--- src/rtl/elastic_bufx_chain.sv ---
// elastic_bufx_chain: DEPTH-stage registered elastic buffer chain, valid/ready on both sides.
// Latency: a word accepted at edge N is on out_valid/out_data after edge N+DEPTH-1 when unstalled; 1 word/cycle.
// Backpressure: words pack toward the output; in_ready (combinational) drops only with all stages full.
// Optional feature: define ELASTIC_BUFX_FLUSH_EN to add a synchronous flush input.
module elastic_bufx_chain #(
  parameter int WIDTH = 8,
  parameter int DEPTH = 4,
  parameter int CNT_W = $clog2(DEPTH + 1)
) (
  input  logic             clk,
  input  logic             rst_n,
  input  logic             in_valid,
  input  logic [WIDTH-1:0] in_data,
  output logic             in_ready,
  output logic             out_valid,
  output logic [WIDTH-1:0] out_data,
  input  logic             out_ready,
  output logic [CNT_W-1:0] count
`ifdef ELASTIC_BUFX_FLUSH_EN
  ,
  input  logic             flush
`endif
);

  // Stage state: index 0 sits at the input, index DEPTH-1 drives the outputs.
  logic [DEPTH-1:0]            v_q, v_d;
  logic [DEPTH-1:0][WIDTH-1:0] d_q, d_d;
  logic [CNT_W-1:0]            count_q, count_d;

  // Per-stage advance enables and the word each stage would load when advancing.
  logic [DEPTH-1:0]            adv;
  logic                        adv_acc;
  logic [DEPTH-1:0]            v_src;
  logic [DEPTH-1:0][WIDTH-1:0] d_src;
  logic                        push;
  logic                        pop;

  // Stage i's source is stage i-1; stage 0 is fed straight from the upstream port.
  generate
    if (DEPTH > 1) begin : g_src_chain
      assign v_src = {v_q[DEPTH-2:0], in_valid};
      assign d_src = {d_q[DEPTH-2:0], in_data};
    end else begin : g_src_single
      assign v_src = in_valid;
      assign d_src = in_data;
    end
  endgenerate

  // A stage may advance when it, or any stage between it and the sink, is empty, or the sink takes a word.
  always_comb begin
    adv     = '0;
    adv_acc = out_ready;
    for (int i = DEPTH - 1; i >= 0; i--) begin
      adv_acc = adv_acc | ~v_q[i];
      adv[i]  = adv_acc;
    end
  end

  // Handshake outputs; the ready path intentionally ripples through the whole chain.
`ifdef ELASTIC_BUFX_FLUSH_EN
  assign in_ready  = adv[0] & ~flush;
`else
  assign in_ready  = adv[0];
`endif
  assign out_valid = v_q[DEPTH-1];
  assign out_data  = d_q[DEPTH-1];
  assign count     = count_q;

  assign push = in_valid & in_ready;
  assign pop  = v_q[DEPTH-1] & out_ready;

  // Next state: advancing stages copy their source valid; data only moves with a valid word.
  always_comb begin
    v_d     = v_q;
    d_d     = d_q;
    count_d = count_q + CNT_W'(push) - CNT_W'(pop);
    for (int i = 0; i < DEPTH; i++) begin
      if (adv[i]) begin
        v_d[i] = v_src[i];
        if (v_src[i]) begin
          d_d[i] = d_src[i];
        end
      end
    end
`ifdef ELASTIC_BUFX_FLUSH_EN
    // Flush wins over any load: every slot goes empty, stale data stays put.
    if (flush) begin
      v_d     = '0;
      d_d     = d_q;
      count_d = '0;
    end
`endif
  end

  // State registers; reset empties the chain and zeroes stage data.
  always_ff @(posedge clk or negedge rst_n) begin
    if (!rst_n) begin
      v_q     <= '0;
      d_q     <= '0;
      count_q <= '0;
    end else begin
      v_q     <= v_d;
      d_q     <= d_d;
      count_q <= count_d;
    end
  end

endmodule
--- config.mk ---
export PLATFORM = asap7
export DESIGN_NAME = elastic_bufx_chain
export DESIGN_NICKNAME = d
export VERILOG_FILES = /design/src/rtl/elastic_bufx_chain.sv
export SDC_FILE = /design/constraint.sdc
export NUM_CORES = 1
export LEC_CHECK = 0
export BUFFER_PORTS_ARGS = -buffer_cell BUFx3_ASAP7_75t_R
export CORE_MARGIN = 1.2
export CORE_UTILIZATION = 44
export CORNER = TC
export CTS_CLUSTER_DIAMETER = 20
export CTS_CLUSTER_SIZE = 12
export DETAILED_ROUTE_END_ITERATION = 7
export GPL_ROUTABILITY_DRIVEN = 0
export PLACE_DENSITY = 0.64
export SYNTH_ARGS = -nofsm -noshare
export SYNTH_HDL_FRONTEND = slang
export SYNTH_SLANG_ARGS = --single-unit
export TNS_END_PERCENT = 30
--- constraint.sdc ---
# times in ps, capacitances in fF
create_clock -name clk -period 240 [get_ports clk]
set_input_delay 24 -clock clk [delete_from_list [all_inputs] [get_ports clk]]
set_output_delay 24 -clock clk [all_outputs]
set_load 3 [all_outputs]
==> metrics.txt, run 1 <==
outcome finished, violations left; violated checks setup timing; reg2reg end count[2]; Peak VDD IR 3.87 mV; Netlist Area Pre-Place between 20 and 30 um^2; Sequential Power Share 47.2%; Tightest Hold Check Type in -> reg; Synth area leaders DFFASRHQNx1 (57%), AOI21x1 (7.6%), OA21x2 (3.5%), BUFx2 (3.4%), NAND2x1 (3.4%); fin crit period roughly 240 ps; final WL approximately 380 um; global-route track usage on M4 under 10%; slew at the pin closest to its max-slew limit ~180 ps; final setup fails 1; I/O Pins 25; GR Overflow Total 0; clock tree sinks 39; Relative slew margins a little under half; syn_area_per_cell between 0.15 and 0.2 um^2; max-capacitance violation count 0; first-pass GRT wire length ~660 um; top cell type's share of synthesized area 57.0%; async set or reset register ratio after synthesis 100%; largest net degree at the start of global routing 40; Worst Hold Path EP v_q[0]; Internal 0.409 mW; I/O Buffers 24; ANT nets after route 0; Post-route DRC 0; first drt pass iteration count 2; ANT cells 0; critical path class reg -> out; Routed M2 length 157 um; worst path required time roughly 220 ps; M2 Track Usage GR between 10% and 20%; worst reg2reg path startpoint v_q[3]; Via density around 5.2; 1st-iter DRT viols 37; die height approximately 10 um; CTS buffer count 5; Tcrit/Tclk final 101%; Combinational Power Share around a third; RSZ-0062 raised after global routing yes; M4 wire len roughly 26 um; fin. max-slew vios 0; M3 wire length between 150 and 200 um; setup ws final -1.41 ps; Final Core Density between 50 and 60%; Place WS 10.9 ps; crit path launch type register; layout cell share with drive strength beyond 1 approximately 40%; post-synthesis sequential area ratio roughly 57%; vias in the first global route 1,528; Synth area leader DFFASRHQNx1; FMAX 4140 MHz; clk root buf BUFx2; internal reg-to-reg setup slack between 5 and 6 ps; Via Count between 1,500 and 2,000; synthesized flop and latch total 39; Reg clk slew, reported paths around 36 ps; CP max stage cell DFFASRHQNx1; grt M3 use roughly a tenth; Core ar. around 56 um^2; YS warnings 1; gr usage total under 10%; Worst-Skew Late Latency around 53 ps; Post-Synthesis Cells 160; min-delay src in_valid; Pwr Density ~19,000 nW/um^2; most frequent cell after synthesis DFFASRHQNx1; DIE AREA a little over 100 um^2; cell leakage power 21.7 nW; CP cell instances OR4x1 -> OR2x2 -> BUFx6f; routed len/inst approximately 1.3 um; Critical Path AT between 200 and 250 ps; Yosys cell types 26; busiest layer in global routing M3; num rows 27; crit-path max FO 3; Top FF cell, synth DFFASRHQNx1; Initial Util 46.7%; Fin. Hold Viols 0; worst reg2reg path depth 5; Setup crit end kind primary output; critical path's largest stage delay just under 70 ps; Switching Power a little over 0.2 mW; CTS tree built; sw frac around a third; clk buf depth 2; Die X roughly 10 um; Layout Area Growth over Synthesis 28.1%; most frequent cells after synthesis DFFASRHQNx1 (39), AOI21x1 (17), INVx1 (15); WHS Path Cells 4; Nets around 260; DP Wirelength between 200 and 300 um; CTS H-tree lvls 2; Clk pwr share roughly 18%; worst-case clock skew a little under 5 ps
stage by stage:
| step | total power [mW] | setup TNS (ps) | hold slack (ps) | std cells | cell area (um^2) |
|---|---|---|---|---|---|
| 2_1_floorplan | 0.463 | 0 | 2.84 | 198 | 27.6 |
| 3_3_place_gp | 0.502 | 0 | 43.0 | 266 | 30.5 |
| 3_5_place_dp | 0.506 | 0 | 43.5 | 266 | 30.5 |
| 4_1_cts | 0.618 | -19.2 | 0.751 | 292 | 32.7 |
| 5_1_grt | 0.638 | -11.0 | 4.27 | 299 | 33.2 |
| 6_report | 0.615 | -1.41 | 6.00 | 299 | 33.2 |
per-layer routing:
layer,vias up,part of all wire (%)
M1,631,-
M2,846,41
M3,49,50
M4,14,6.8
M5,0,1.8
M6,0,0
M7,-,0
power by group through the flow:
stage,registers [mW],logic [mW],clock network [mW]
floorplan,0.293,0.170,0
global placement,0.297,0.205,0
detailed placement,0.298,0.208,0
CTS,0.291,0.218,0.110
global route,0.294,0.229,0.115
finish,0.290,0.217,0.108
cells by family (layout without fill, tap and decap cells):
logic type / after synthesis / after routing / synth area share, %
and+or+nand+nor: 46 / 46 / 16.3
AOI/OAI and AO/OA: 38 / 38 / 15.9
buffers and inverters: 32 / 79 / 8.04
other: 1 / 39 / 0.169
DFF: 39 / 39 / 57.0
xor gates and xnor gates: 4 / 4 / 2.53
flip-flops by register name, summed over array words and instances, names as in the netlist:
register,count
d_q,24
out_data,8
v_q,4
count,3
area by class of cell:
type                       instances  area [um^2]
fill                             300         22.3
sequential                        39         14.8
multi-input combinational         88         9.01
timing repair buffer              55         4.68
tie                               39         1.71
tap                               54         1.57
inverter                          16        0.714
clock buffer                       7        0.642
clock inverter                     1       0.0875
what timing repair did:
action,4_1_cts,5_1_grt
endpoints found under the setup margin,1,2
hold buffers,13,8
setup buffers,5,0
hold endpoints to repair,49,8
pin swaps,2,1
gates resized for setup,2,1
layout by cell type, fill, tap and decap left out, types with 2 or more instances in the layout:
cell type	count
OR4x1	2
OA21x2	9
NOR2x1	10
BUFx2	27
INVx1	15
TIEHIx1	39
AO21x2	8
AND3x1	8
XNOR2x2	3
BUFx3	31
DFFASRHQNx1	39
NAND2x1	10
BUFx6f	3
AND2x2	9
OR2x2	3
AO21x1	2
AOI21x1	17
critical path: cells and delay by family, from the launching register on:
kind	cells	cell delay, ps
buffers and inverters	1	19
flip-flops	1	68
AND/OR/NAND/NOR	2	76
worst max-delay path by stage:
stage | from | endpoint | slack [ps] | depth (start not counted)
floorplan | v_q[2] | d_q[6] | 0.6 | 6
global placement | v_q[2] | d_q[2] | 16 | 4
detailed placement | v_q[3] | d_q[6] | 11 | 4
CTS | v_q[2] | in_ready | -19 | 4
global route | v_q[3] | in_ready | -11 | 3
finish | v_q[3] | in_ready | -1 | 3
Power figures use the tool's default switching activity.
==> inputs of run 2 (changes only) <==
ABC_AREA = 1   (was unset)
==> run 2 against run 1 <==
  * The run still ends with setup timing unresolved
  * Sequential cell count did not move
  * Non-clock buffer count fell by 4
  * Final cell count rose by 2.3%
  * Die area fell by 0.42%
  * Setup slack got worse by 2.9 ps
  * Sequential power fell by 3%
  * Core utilization rose by 0.19 points
  * Critical path depth rose by 3
  * Register-to-register slack got worse by 9.5 ps
  * Combinational power barely moved
==> metrics.txt, run 2 <==
worst-case clock skew 5.46 ps (was 4.80 ps); Final Core Density 60.0% (was 59.8%); 1st-iter DRT viols 34 (was 37); Largest register FFs 24 (unchanged); gr usage total 4.75% (was 4.99%); Post-route DRC 0 (unchanged); final instance area 33.1 um^2 (was 33.2 um^2); clk root buf BUFx2 (unchanged); Sequential Power Share 46.1% (was 47.2%); Via density 4.92 (was 5.15); Critical Path AT 282 ps (was 217 ps); layout cell share with drive strength beyond 1 33.3% (was 40.0%); Initial Util 46.8% (was 46.7%); Synth area leader DFFASRHQNx1 (unchanged); final setup fails 1 (unchanged); DIE AREA 101 um^2 (was 102 um^2); internal reg-to-reg setup slack -4 ps (was 5 ps); RSZ-0062 raised after global routing yes (unchanged); Combinational Power Share 35.6% (was 35.3%); clock tree sinks 39 (unchanged); reg2reg end count[1] (was count[2]); outcome finished, violations left (unchanged); worst reg2reg path depth 6 (was 5); top cell type's share of synthesized area 57.4% (was 57.0%); Via Count 1,505 (was 1,540); DP Wirelength 247 um (was 282 um); post-synthesis sequential area ratio 57.4% (was 57.0%); I/O Pins 25 (unchanged); Internal 0.410 mW (was 0.409 mW); slew at the pin closest to its max-slew limit 85.3 ps (was 175 ps); CTS buffer count 5 (unchanged); YS warnings 1 (unchanged); Non-Filler Instances 306 (was 299); fin crit period 244 ps (was 241 ps); largest net degree at the start of global routing 28 (was 40); Top FF cell, synth DFFASRHQNx1 (unchanged); CP startpoint v_q[3] (unchanged); first-pass GRT wire length 607 um (was 656 um); Die X 10.1 um (about the same); Setup crit end kind register (was primary output); Relative slew margins 73.3% (was 45.3%); sw frac 32.9% (was 33.5%); most frequent cell after synthesis DFFASRHQNx1 (unchanged); Worst-Skew Late Latency 53 ps (about the same); critical path's largest stage delay 75 ps (was 68 ps); Switching Power 0.201 mW (was 0.206 mW); Synth area leaders DFFASRHQNx1 (57%), AO21x1 (7.8%), NOR2x1 (6.8%), NAND2x1 (4.8%), OA21x2 (4.8%) (was DFFASRHQNx1 (57%), AOI21x1 (7.6%), OA21x2 (3.5%), BUFx2 (3.4%), NAND2x1 (3.4%)); Nets 263 (was 256); FILL cells 295 (was 300); cell leakage power 20.4 nW (was 21.7 nW); ANT cells 0 (unchanged); CTS H-tree lvls 2 (unchanged); Tightest Hold Check Type in -> reg (unchanged); synthesized flop and latch total 39 (unchanged); first drt pass iteration count 2 (unchanged); clk buf depth 2 (unchanged); setup ws final -4.29 ps (was -1.41 ps); num rows 27 (unchanged); routed len/inst 1.14 um (was 1.28 um); Clk pwr share 18.3% (was 17.6%); worst path buffer plus inverter count 0 (was 1); vias in the first global route 1,419 (was 1,528); Placed Instance Area 30.4 um^2 (was 30.5 um^2); worst reg2reg path startpoint v_q[3] (unchanged); # placed instances 275 (was 266); crit path launch type register (unchanged); Pwr Density 18,500 nW/um^2 (about the same); die height 10.1 um (about the same); Core ar. 55.1 um^2 (was 55.5 um^2); FMAX 4090 MHz (was 4140 MHz); Netlist Area Pre-Place 25.8 um^2 (was 25.9 um^2); Pwr Total 0.611 mW (was 0.615 mW); Post-Synthesis Cells 169 (was 160); max-capacitance violation count 0 (unchanged); Peak VDD IR 3.01 mV (was 3.87 mV); crit-path max FO 5 (was 3); Fin. Hold Viols 0 (unchanged); syn_area_per_cell 0.153 um^2 (was 0.162 um^2); violated checks setup timing (unchanged); Yosys cell types 21 (was 26); Crit. path cell count 6 (was 3); final WL 349 um (was 384 um); largest register by flop count d_q (unchanged); crit path capture count[1] (was in_ready); final setup TNS -4.29 ps (was -1.41 ps); fin. max-slew vios 0 (unchanged); cell family with most CP delay simple AND/OR/NAND/NOR gates (unchanged); CP cell instances NOR2x2 -> NAND3x2 -> OAI21x1 -> AND3x1 -> NOR2x1 -> XOR2x2 (was OR4x1 -> OR2x2 -> BUFx6f); Reg clk slew, reported paths 32 ps (was 36 ps); async set or reset register ratio after synthesis 100% (unchanged); Tcrit/Tclk final 102% (was 101%); worst hold slack 5.31 ps (was 6.00 ps); CTS tree built (unchanged); worst path required time 278 ps (was 216 ps); ANT nets after route 0 (unchanged); CP max stage cell DFFASRHQNx1 (unchanged); Place WS -5.55 ps (was 10.9 ps); Layout Area Growth over Synthesis 28.3% (was 28.1%); I/O Buffers 24 (unchanged); critical path class reg -> reg (was reg -> out); GR Overflow Total 0 (unchanged); most frequent cells after synthesis DFFASRHQNx1 (39), INVx1 (27), AO21x1 (23) (was DFFASRHQNx1 (39), AOI21x1 (17), INVx1 (15)); most frequent cells in the layout DFFASRHQNx1 (39), TIEHIx1 (39), BUFx3 (30) (was DFFASRHQNx1 (39), TIEHIx1 (39), BUFx3 (31))
run 2: cell types whose count changed in the layout (fill, tap and decap cells not counted), moves of 3 or more:
cell	delta
OR2x2	-3
NAND2x1	+4
INVx1	+11
AO21x1	+21
NOR2x1	+10
OA21x2	+3
AOI21x1	-17
AND3x1	-7
AND2x2	-6
XNOR2x2	-3
BUFx6f	-3
AO21x2	-6
run 2: timing repair:
item / CTS / global route
hold buffers: 13 / 7
resized for setup: 0 / 3
pin swaps: 2 / 1
setup buffers: 3 / 0
setup endpoints to repair: 9 / 15
hold endpoints to repair: 49 / 7
run 2: worst min path at each step:
stage	end	slack (ps)	cells past startpoint	from
5_1_grt	d_q[5]	0.5	3	in_data[5]
6_report	d_q[5]	5	3	in_data[5]
3_5_place_dp	out_data[0]	45	1	rst_n
3_3_place_gp	out_data[0]	44	1	rst_n
2_1_floorplan	count[0]	3	0	rst_n
4_1_cts	d_q[7]	0.08	3	in_data[7]
run 2: worst min-delay path, cell delays in order:
cell and delay [ps]:
BUFx2 15, BUFx3 16, AO21x2 23
run 2: power by group through the flow:
| stage | registers, mW | clock network (mW) | logic, mW |
|---|---|---|---|
| 6_report | 0.281 | 0.112 | 0.217 |
| 4_1_cts | 0.282 | 0.113 | 0.216 |
| 3_3_place_gp | 0.287 | 0 | 0.207 |
| 2_1_floorplan | 0.284 | 0 | 0.174 |
| 5_1_grt | 0.285 | 0.118 | 0.232 |
| 3_5_place_dp | 0.288 | 0 | 0.210 |
run 2: area by class of cell:
class / instances / area, um^2 / share of cell area [%]
clock buffer: 8 / 0.787 / 2.38
inverter: 29 / 1.34 / 4.06
multi-input combinational: 86 / 8.53 / 25.8
sequential: 39 / 14.8 / 44.7
tap: 54 / 1.57 / 4.76
tie: 39 / 1.71 / 5.16
timing repair buffer: 51 / 4.34 / 13.1
run 2: cells by family after synthesis:
logic type	synth area share [%]
compound gates	14.7
xor+xnor	2.60
buf+inv	9.62
flops	57.4
other cells	0.170
simple gates	15.6
run 2: per-layer routing:
layer | global-route usage [%] | wire length [um] | up-vias
M7 | 0 | 0 | -
M6 | 0 | 0 | 0
M5 | 2.40 | 14 | 0
M4 | 1.87 | 25 | 17
M3 | 8.77 | 169 | 61
M2 | 10.4 | 140 | 801
M1 | - | - | 626
